<file path="src/rtl/sipo_deserializer.sv">
// rtl/sipo_deserializer.sv - serial-in/parallel-out receiver with start framing,
// a one-word valid/ready holding register and a sticky overrun flag.
module sipo_deserializer #(
  parameter int WIDTH     = 8,
  parameter bit MSB_FIRST = 1'b1
) (
  input  logic                       clk,
  input  logic                       reset,
  input  logic                       enable,
  input  logic                       start,
  input  logic                       serial_in,
  input  logic                       out_ready,
  input  logic                       clear_err,
  output logic [WIDTH-1:0]           parallel_out,
  output logic                       out_valid,
  output logic                       busy,
  output logic [$clog2(WIDTH+1)-1:0] bit_count,
  output logic                       overrun
);

  localparam int CW = $clog2(WIDTH+1);
  localparam logic [CW-1:0] LAST = CW'(WIDTH-1);

  typedef enum logic {IDLE, SHIFT} state_t;

  state_t            state_q, state_d;
  logic [WIDTH-1:0]  shreg_q, shreg_d;
  logic [CW-1:0]     count_q, count_d;
  logic [WIDTH-1:0]  seed_word;
  logic [WIDTH-1:0]  shifted_word;
  logic              word_done;
  logic              accept;
  logic              drop;
  logic              valid_d;
  logic              overrun_d;

  // The first bit is seeded at the end that the shift will carry to its final slot.
  assign seed_word    = MSB_FIRST ? {{(WIDTH-1){1'b0}}, serial_in}
                                  : {serial_in, {(WIDTH-1){1'b0}}};
  assign shifted_word = MSB_FIRST ? {shreg_q[WIDTH-2:0], serial_in}
                                  : {serial_in, shreg_q[WIDTH-1:1]};

  always_ff @(posedge clk or negedge reset) begin
    if (!reset) begin
      state_q <= IDLE;
      shreg_q <= '0;
      count_q <= '0;
    end else begin
      state_q <= state_d;
      shreg_q <= shreg_d;
      count_q <= count_d;
    end
  end

  always_comb begin
    state_d   = state_q;
    shreg_d   = shreg_q;
    count_d   = count_q;
    word_done = 1'b0;
    if (enable) begin
      if (start) begin
        state_d = SHIFT;
        shreg_d = seed_word;
        count_d = CW'(1);
      end else if (state_q == SHIFT) begin
        shreg_d = shifted_word;
        if (count_q == LAST) begin
          word_done = 1'b1;
          count_d   = '0;
          state_d   = IDLE;
        end else begin
          count_d = count_q + CW'(1);
        end
      end
    end
  end

  // A completing word is taken only if the holding register is empty or draining now.
  always_comb begin
    accept    = word_done && (!out_valid || out_ready);
    drop      = word_done && out_valid && !out_ready;
    valid_d   = accept || (out_valid && !out_ready);
    overrun_d = drop || (overrun && !clear_err);
  end

  always_ff @(posedge clk or negedge reset) begin
    if (!reset) begin
      parallel_out <= '0;
      out_valid    <= 1'b0;
      overrun      <= 1'b0;
    end else begin
      if (accept) begin
        parallel_out <= shifted_word;
      end
      out_valid <= valid_d;
      overrun   <= overrun_d;
    end
  end

  assign busy      = (state_q == SHIFT);
  assign bit_count = count_q;

endmodule

</file>
<file path="config.mk">
export PLATFORM = asap7
export DESIGN_NAME = sipo_deserializer
export DESIGN_NICKNAME = d
export VERILOG_FILES = /design/src/rtl/sipo_deserializer.sv
export SDC_FILE = /design/constraint.sdc
export NUM_CORES = 1
export LEC_CHECK = 0
export BUFFER_PORTS_ARGS = -buffer_cell BUFx3_ASAP7_75t_R
export CAP_MARGIN = 10
export CELL_PAD_IN_SITES_DETAIL_PLACEMENT = 1
export CELL_PAD_IN_SITES_GLOBAL_PLACEMENT = 1
export CORE_UTILIZATION = 29
export CORNER = BC
export CTS_BUF_LIST = BUFx2_ASAP7_75t_R
export DETAILED_ROUTE_END_ITERATION = 6
export GPL_TIMING_DRIVEN = 0
export PLACE_DENSITY_LB_ADDON = 0.1
export SLEW_MARGIN = 10
export SYNTH_ARGS = -nofsm -noshare
export SYNTH_HDL_FRONTEND = slang
export SYNTH_SLANG_ARGS = --single-unit
</file>
<file path="constraint.sdc">
# times in ps, capacitances in fF
create_clock -name clk -period 151 [get_ports clk]
set_input_delay 30.2 -clock clk [delete_from_list [all_inputs] [get_ports clk]]
set_output_delay 30.2 -clock clk [all_outputs]
set_load 1 [all_outputs]
</file>
==> results of run 1 <==
## state kept, by name (all words and copies together) (netlist names)
| register | cells |
|---|---|
| overrun | 1 |
| out_valid | 1 |
| busy | 1 |
| bit_count | 4 |
| parallel_out | 8 |
| shreg_q | 7 |
## worst max-delay path, cell delays in order (launching register included)
cell	delay (ps)
DFFASRHQNx1	58
BUFx3	22
OR3x1	22
OR3x2	27
OAI22x1	11
## cells in the final DEF, fill, tap and decap left out
cell	count
BUFx3	34
OAI21x1	1
NOR3x1	1
OR4x1	1
NOR2x2	1
NAND2x1	8
INVx1	13
NOR2x1	3
BUFx6f	7
BUFx4f	1
AND3x1	1
INVx2	4
OA21x2	9
OR2x4	1
AND5x2	1
TIEHIx1	22
DFFASRHQNx1	22
AO21x1	1
AO21x2	1
OR2x2	1
OR3x1	4
OA211x2	1
AOI21x1	3
BUFx2	5
OAI22x1	7
OR3x2	1
AO22x1	1
## final cells by class
type / count / area [um2] / share of cell area, %
Tap cell: 52 / 1.52 / 7.10
Buffer: 4 / 0.583 / 2.73
Timing Repair Buffer: 40 / 3.67 / 17.2
Multi-Input combinational cell: 47 / 5.25 / 24.6
Clock buffer: 3 / 0.219 / 1.02
Sequential cell: 22 / 8.34 / 39.1
Tie cell: 22 / 0.962 / 4.51
Inverter: 17 / 0.802 / 3.76
## power by group
part           leakage, uW  switching (uW)  internal [uW]
clock network     0.000130            63.9           27.3
logic              0.00806             158            238
registers          0.00243            45.7            273
total               0.0106             268            539
## cells by family (layout without fill, tap and decap cells)
group           after synthesis  after routing  share of synthesized area (%)
buf+inv                      22             64                           9.61
flops                        22             22                           55.5
compound gates               24             24                           18.9
simple gates                 23             23                           15.6
other cells                   1             22                          0.291
## per-layer routing
layer,vias up,wire length (um),GRT usage [%],part of all wire [%]
M4,11,16,1.33,5.9
M5,0,7,1.74,2.6
M1,402,-,-,-
M3,34,144,8.39,53
M2,552,104,8.69,38
M7,-,0,0,0
M6,0,0,0,0
## timing repair
action,in CTS,in global routing
setup buffers,11,7
pin swaps,6,10
resized for setup,1,6
endpoints found under the hold margin,23,0
hold buffers,2,0
endpoints found under the setup margin,15,16
gates cloned,0,0
## worst paths after layout
kind	startpoint	to	slack [ps]
max in group asynchronous	reset	parallel_out[0]$_DFFE_PN0P_	129
max	bit_count[1]$_DFFE_PN0P_	overrun$_DFF_PN0_	-3
min	serial_in	shreg_q[0]$_DFFE_PN0P_	6
min in group asynchronous	reset	parallel_out[6]$_DFFE_PN0P_	7
min reg2reg	overrun$_DFF_PN0_	overrun$_DFF_PN0_	39
max reg2reg	bit_count[1]$_DFFE_PN0P_	overrun$_DFF_PN0_	-3
## stage by stage
stage          std cells  power [uW]  utilization [%]  area (um2)  hold WS [ps]
2_1_floorplan        113         524                -        15.9          13.3
3_3_place_gp         185         638             38.4        19.2          35.0
6_report             207         807             42.7        21.3          5.91
5_1_grt              207         838             42.7        21.3          3.61
3_5_place_dp         185         640             38.4        19.2          35.3
4_1_cts              200         774             41.0        20.5          4.41
==> results.json, run 1 <==
{
  "ios": 22,
  "drc": 0,
  "hold_path_class": "input pin to register",
  "synth_cell_type_count": 24,
  "grt_usage_pct": 4.13,
  "synth_largest_area_cell": "DFFASRHQNx1",
  "status": "finished with violations",
  "timing.final.crit_share_pct": 102,
  "slew_headroom_pct": 83.7,
  "max_freq_mhz": 6510,
  "postSynthRegisterBits": 22,
  "wl_per_cell_um": 1.32,
  "violations": "setup timing",
  "htree_levels": 1,
  "skew_ps": 2.50,
  "avgSynthCellArea_um2": 0.163,
  "leakage_uw": 0.0106,
  "synth_ff_type": "DFFASRHQNx1",
  "cp.arrival_ps": 176,
  "port_buffers": 20,
  "crit_path_start_kind": "register",
  "synth_most_common_cell": "DFFASRHQNx1",
  "period_minus_slack_ps": 154,
  "min_path_cells": 2,
  "required_ps": 173,
  "r2r_cells": 4,
  "drv_cap": 0,
  "fin_ws_ps": -2.58,
  "tightest_slew_ps": 52.1,
  "synth_area_um2": 15.0,
  "fill_cells": 341,
  "cts_tree": "built",
  "finalSetupViolCount": 5,
  "area_growth_pct": 42.1,
  "core_um2": 50.0,
  "worstPathMaxFanout": 4,
  "tns_ps": -5.06,
  "grt_max_degree": 23,
  "hold_viol_final": 0,
  "synth_area_leaders": "DFFASRHQNx1, OAI22x1, OA21x2, NAND2x1, INVx1",
  "design.die.area_um2": 84.6,
  "max-vdd-ir-drop_v": 0.00476,
  "gp_congestion": 0.485,
  "num_vias": 999,
  "synthCells": 92,
  "die_x_um": 9.20,
  "drt_wl_total_um": 273,
  "ant_nets": 0,
  "layout.nets": 164,
  "rsz0062_at_grt": "yes",
  "diodes": 0,
  "die_h_um": 9.20,
  "synth_commonest_cells": "DFFASRHQNx1, INVx1, OA21x2",
  "grt_pass1_wl_um": 446,
  "final_max_slew_viol_count": 0,
  "grt_remaining_overflow": 0,
  "place_hpwl_um": 189,
  "cts.clk_slew.worst_paths_ps": 26,
  "drt-vias-per-instance": 4.83,
  "endpoint_kind": "register",
  "synthArstFlopShare_pct": 100,
  "cts_sinks": 22,
  "drt_iter0_markers": 30,
  "pwr_density_cell_nw_per_um2": 37800,
  "criticalPathCategory": "register to register",
  "grt_pass1_vias": 1008,
  "yosys_warnings": 1,
  "cts_made_buffers": 3,
  "initial_core_util_pct": 30.0,
  "yosysTopAreaCellShare_pct": 55.5,
  "clk_latency_ps": 34,
  "dr.pass1.iters": 2,
  "clock-root-buffer": "BUFx2",
  "dp_slack_ps": -15.4,
  "drive_above_1_share_pct": 43.2,
  "seq_area_frac_synth_pct": 55.5,
  "cts_max_path_buffers": 2,
  "std_cell_rows": 26
}
Note: power is estimated with default switching activity, not from simulation.
==> run 2: changes to the inputs <==
--- a/config.mk
+++ b/config.mk
@@ -11,10 +11,10 @@
 export CELL_PAD_IN_SITES_GLOBAL_PLACEMENT = 1
 export CORE_UTILIZATION = 29
 export CORNER = BC
-export CTS_BUF_LIST = BUFx2_ASAP7_75t_R
 export DETAILED_ROUTE_END_ITERATION = 6
 export GPL_TIMING_DRIVEN = 0
 export PLACE_DENSITY_LB_ADDON = 0.1
+export RECOVER_POWER = 100
 export SLEW_MARGIN = 10
 export SYNTH_ARGS = -nofsm -noshare
 export SYNTH_HDL_FRONTEND = slang
==> run 2 against run 1 <==
  * The run still ends with setup timing unresolved
  * Power fell by 2.1%
  * Clock-buffer cell count unchanged
  * Sequential power barely moved
  * Highest routed layer unchanged
  * Register-to-register slack barely moved
  * Sequential cell count stayed put
  * Combinational power decreased by 4%
  * Utilization decreased by 0.41 points
  * Via count is 0.50% higher
  * Cell count unchanged
  * Die area unchanged
  * Critical path type unchanged
  * First-iteration DRC count decreased by 3.3%
==> results.json, run 2 (synthesis gave the netlist of run 1 again) <==
{
  "switchingPower_uw": 266,
  "skew_ps": 2.55,
  "violations": "setup timing",
  "core_um2": 50.0,
  "grt_pass1_wl_um": 446,
  "fill_cells": 349,
  "max_freq_mhz": 6520,
  "hold_ws_ps": 5.91,
  "p_sw_share_pct": 33.7,
  "final_max_slew_viol_count": 0,
  "crit_chain": "BUFx3 > OR3x1 > OR3x2 > OAI22x1",
  "cts_tree": "built",
  "p_int_uw": 524,
  "required_ps": 173,
  "pwr_density_cell_nw_per_um2": 37300,
  "grt_usage_pct": 4.13,
  "crit_path_start_kind": "register",
  "drt_iter0_markers": 29,
  "grt_pass1_vias": 1008,
  "cts_sinks": 22,
  "max-vdd-ir-drop_v": 0.00472,
  "status": "finished with violations",
  "die_h_um": 9.20,
  "cp.arrival_ps": 175,
  "power_uw": 789,
  "clock-root-buffer": "BUFx2",
  "clk_latency_ps": 34,
  "std_cell_rows": 26,
  "htree_levels": 1,
  "final_util_pct": 42.2,
  "drt_wl_total_um": 274,
  "hold_viol_final": 0,
  "rsz0062_at_grt": "yes",
  "ios": 22,
  "design.die.area_um2": 84.6,
  "place_area_um2": 19.2,
  "slew_headroom_pct": 77.2,
  "period_minus_slack_ps": 153,
  "fin_cells": 207,
  "cpMaxStageDelayCell": "DFFASRHQNx1",
  "hold_path_class": "input pin to register",
  "combPwrFrac_pct": 48.1,
  "seqPwrFrac_pct": 40.4,
  "largest_reg_flops": 8,
  "fin_area_um2": 21.1,
  "timing.final.crit_share_pct": 102,
  "gp_congestion": 0.485,
  "final_cell_mix": "DFFASRHQNx1, TIEHIx1, BUFx3",
  "num_vias": 1004,
  "die_x_um": 9.20,
  "slowest_delay_ps": 57,
  "grt_max_degree": 23,
  "ant_nets": 0,
  "placed_cells": 185,
  "worstPathMaxFanout": 4,
  "wl_per_cell_um": 1.32,
  "power_frac_clock_pct": 11.5,
  "drv_cap": 0,
  "area_growth_pct": 40.8,
  "diodes": 0,
  "place_hpwl_um": 189,
  "drc": 0,
  "criticalPathCategory": "register to register",
  "cts.clk_slew.worst_paths_ps": 26,
  "cts_max_path_buffers": 2,
  "fin_ws_ps": -2.38,
  "layout.nets": 164,
  "largest_register": "parallel_out",
  "port_buffers": 20,
  "leakage_uw": 0.0102,
  "drt-vias-per-instance": 4.85,
  "cts_made_buffers": 3,
  "endpoint_kind": "register",
  "tightest_slew_ps": 73.0,
  "finalSetupViolCount": 5,
  "drive_above_1_share_pct": 43.2,
  "dr.pass1.iters": 2,
  "grt_remaining_overflow": 0,
  "initial_core_util_pct": 30.0
}
==> run 2: cell count changes in the layout (fill, tap and decap cells not counted) <==
cell	delta
BUFx2	+14
BUFx3	-14
==> run 2: path summary, 6_finish.rpt <==
kind / slack, ps / endpoint / start / cells after the start
max reg2reg: -2 / overrun$_DFF_PN0_ / bit_count[1]$_DFFE_PN0P_ / 4
min: 6 / shreg_q[0]$_DFFE_PN0P_ / serial_in / 2
min in group asynchronous: 13 / parallel_out[6]$_DFFE_PN0P_ / reset / 2
max: -2 / overrun$_DFF_PN0_ / bit_count[1]$_DFFE_PN0P_ / 4
min reg2reg: 39 / overrun$_DFF_PN0_ / overrun$_DFF_PN0_ / 1
max in group asynchronous: 121 / parallel_out[0]$_DFFE_PN0P_ / reset / 2
==> run 2: critical path, delay by kind of cell (launching register included) <==
kind            cells  cell delay (ps)
simple gates        2               49
compound gates      1               11
buf+inv             1               22
flops               1               57
==> run 2: area by class of cell <==
cell class                      count  area, um2  area share (%)
Sequential cell                    22       8.34            39.4
Tap cell                           52       1.52            7.17
Buffer                              4      0.583            2.76
Clock buffer                        3      0.219            1.03
Inverter                           17      0.802            3.79
Timing Repair Buffer               40       3.47            16.4
Multi-Input combinational cell     47       5.25            24.8
Tie cell                           22      0.962            4.55
==> run 2: power groups by stage <==
stage                     combinational (uW)  sequential [uW]  clock [uW]
after detailed placement                 306              334           0
after CTS                                362              318        94.9
after global placement                   305              332           0
after floorplan                          197              327           0
after global routing                     399              323        99.0
final                                    379              319        91.1
==> run 2: repair_timing <==
item	in CTS	in global routing
pin swaps	6	10
endpoints found under the hold margin	23	0
hold buffers	2	0
setup buffers	11	7
gates resized for setup	1	6
setup endpoints to repair	15	16
==> run 2: stage by stage <==
step                TNS (ps)  worst slack (ps)
finish                 -4.74             -2.38
global route           -38.0             -5.19
CTS                    -3.57             -1.67
detailed placement      -119             -15.4
global placement        -117             -14.7
floorplan              -31.7             -5.31
==> run 2: metal layers <==
metal  GRT usage (%)  wire (um)  vias up
M7                 0          0        -
M4              1.33         15       11
M3              8.39        144       36
M6                 0          0        0
M5              1.74          7        0
M2              8.69        107      555
M1                 -          -      402
==> run 3: changes to the inputs <==
--- a/config.mk
+++ b/config.mk
@@ -13,7 +13,7 @@
 export CORNER = BC
 export DETAILED_ROUTE_END_ITERATION = 6
 export GPL_TIMING_DRIVEN = 0
-export PLACE_DENSITY_LB_ADDON = 0.1
+export PLACE_DENSITY = 0.57
 export RECOVER_POWER = 100
 export SLEW_MARGIN = 10
 export SYNTH_ARGS = -nofsm -noshare
==> run 3 against run 2 <==
  * The run still ends with setup timing unresolved
  * Via count is 2.4% lower
  * Hold slack gained 0.095 ps
  * Power fell by 2.8%
  * Non-clock buffer count down 4
  * Die area unchanged
  * Clock-buffer cell count unchanged
  * Sequential power barely moved
  * Combinational power is 5% lower
  * Sequential share of layout area increased by 1.0 points
  * Cell count is 1.9% lower
  * Wire length decreased by 4.0%
  * Critical path depth grew 1
  * Critical endpoint is now parallel_out[3]$_DFFE_PN0P_
==> results.json, run 3 (synthesis gave the netlist of run 1 again) <==
{
  "hold_path_class": "input pin to register",
  "p_sw_share_pct": 33.6,
  "criticalPathCategory": "register to register",
  "largest_reg_flops": 8,
  "status": "finished with violations",
  "wl_m2_um": 109,
  "grt_pass1_wl_um": 437,
  "slew_headroom_pct": 77.9,
  "dp_slack_ps": -14.7,
  "tns_ps": -9.71,
  "area_growth_pct": 37.3,
  "cts_max_path_buffers": 2,
  "rsz0062_at_grt": "yes",
  "hold_viol_final": 0,
  "place_hpwl_um": 189,
  "p_int_uw": 509,
  "combPwrFrac_pct": 47.0,
  "violations": "setup timing",
  "clock-root-buffer": "BUFx2",
  "largest_register": "parallel_out",
  "cts_tree": "built",
  "std_cell_rows": 26,
  "grt_remaining_overflow": 0,
  "layout.nets": 160,
  "switchingPower_uw": 258,
  "cp.arrival_ps": 175,
  "pwr_density_cell_nw_per_um2": 37200,
  "cts_made_buffers": 3,
  "die_h_um": 9.20,
  "drt_wl_total_um": 263,
  "drive_above_1_share_pct": 41.1,
  "max-vdd-ir-drop_v": 0.00482,
  "final_cell_mix": "DFFASRHQNx1, TIEHIx1, BUFx3",
  "period_minus_slack_ps": 153,
  "cts_sinks": 22,
  "port_buffers": 20,
  "drt-vias-per-instance": 4.83,
  "tightest_slew_ps": 70.8,
  "fin_cells": 203,
  "timing.final.crit_share_pct": 101,
  "design.die.area_um2": 84.6,
  "grt_usage_pct": 3.98,
  "ant_nets": 0,
  "drc": 0,
  "skew_ps": 2.60,
  "power_frac_clock_pct": 11.6,
  "final_max_slew_viol_count": 0,
  "drt_iter0_markers": 21,
  "dr.pass1.iters": 4,
  "max_freq_mhz": 6530,
  "required_ps": 173,
  "leakage_uw": 0.00966,
  "die_x_um": 9.20,
  "core_um2": 50.0,
  "endpoint_kind": "register",
  "initial_core_util_pct": 30.0,
  "routed-wl-m3_um": 130,
  "diodes": 0,
  "grt_pass1_vias": 1009,
  "fin_ws_ps": -2.17,
  "crit_path_start_kind": "register",
  "placed_cells": 185,
  "cts.clk_slew.worst_paths_ps": 25,
  "grt_max_degree": 23,
  "m4_length_um": 12,
  "wl_per_cell_um": 1.30,
  "drv_cap": 0,
  "gp_congestion": 0.489,
  "clk_latency_ps": 34,
  "seqPwrFrac_pct": 41.4,
  "finalSetupViolCount": 9,
  "htree_levels": 1,
  "num_vias": 980,
  "worstPathMaxFanout": 10,
  "ios": 22
}
[run 3: changes by cell type in the layout (fill, tap and decap cells not counted), sizes merged]
cell	change
BUF	-4
[run 3: per-layer routing]
layer	global-route usage, %	share of wire [%]
M2	8.00	41
M3	8.28	49
M4	1.33	4.6
M5	1.79	3.8
M6	0	0
M7	0	0
[run 3: worst paths after layout]
check | startpoint | end | slack (ps) | cells after the start
min in group asynchronous | reset | parallel_out[6]$_DFFE_PN0P_ | 13 | 2
min | serial_in | shreg_q[0]$_DFFE_PN0P_ | 6 | 2
max | bit_count[0]$_DFFE_PN0P_ | parallel_out[3]$_DFFE_PN0P_ | -2 | 5
min reg2reg | overrun$_DFF_PN0_ | overrun$_DFF_PN0_ | 40 | 1
max in group asynchronous | reset | out_valid$_DFF_PN0_ | 121 | 2
max reg2reg | bit_count[0]$_DFFE_PN0P_ | parallel_out[3]$_DFFE_PN0P_ | -2 | 5
[run 3: critical path, cell delays in order, from the launching register on]
cell	delay [ps]
DFFASRHQNx1	47
BUFx6f	17
NOR3x1	10
AND5x2	31
BUFx6f	17
OA21x2	17
[run 3: what timing repair did]
action,in CTS,in global routing
setup endpoints to repair,15,15
setup buffers,11,3
pin swaps,5,2
hold endpoints to repair,23,0
gates cloned,0,0
gates resized for setup,2,0
hold buffers,2,0
[run 3: per-stage QoR]
stage / cell area [um2] / hold WS [ps] / total power (uW) / utilization (%)
floorplan: 15.9 / 13.3 / 524 / -
global placement: 19.2 / 35.1 / 637 / 38.4
detailed placement: 19.2 / 34.9 / 640 / 38.4
CTS: 20.6 / 5.22 / 782 / 41.1
global route: 20.6 / 3.91 / 797 / 41.2
finish: 20.6 / 6.01 / 767 / 41.2
[run 3: layout make-up]
class / instances / area, um2
buffer: 4 / 0.583
sequential: 22 / 8.34
tap: 52 / 1.52
fill: 323 / 29.4
timing repair buffer: 36 / 3.00
multi-input combinational: 47 / 5.19
clock buffer: 3 / 0.219
tie: 22 / 0.962
inverter: 17 / 0.802
[run 3: power groups by stage]
stage	Combinational, uW	Sequential (uW)	Clock [uW]
after floorplan	197	327	0
after global placement	305	332	0
after detailed placement	306	333	0
after CTS	371	318	92.1
after global routing	379	321	97.2
final	361	317	89.4
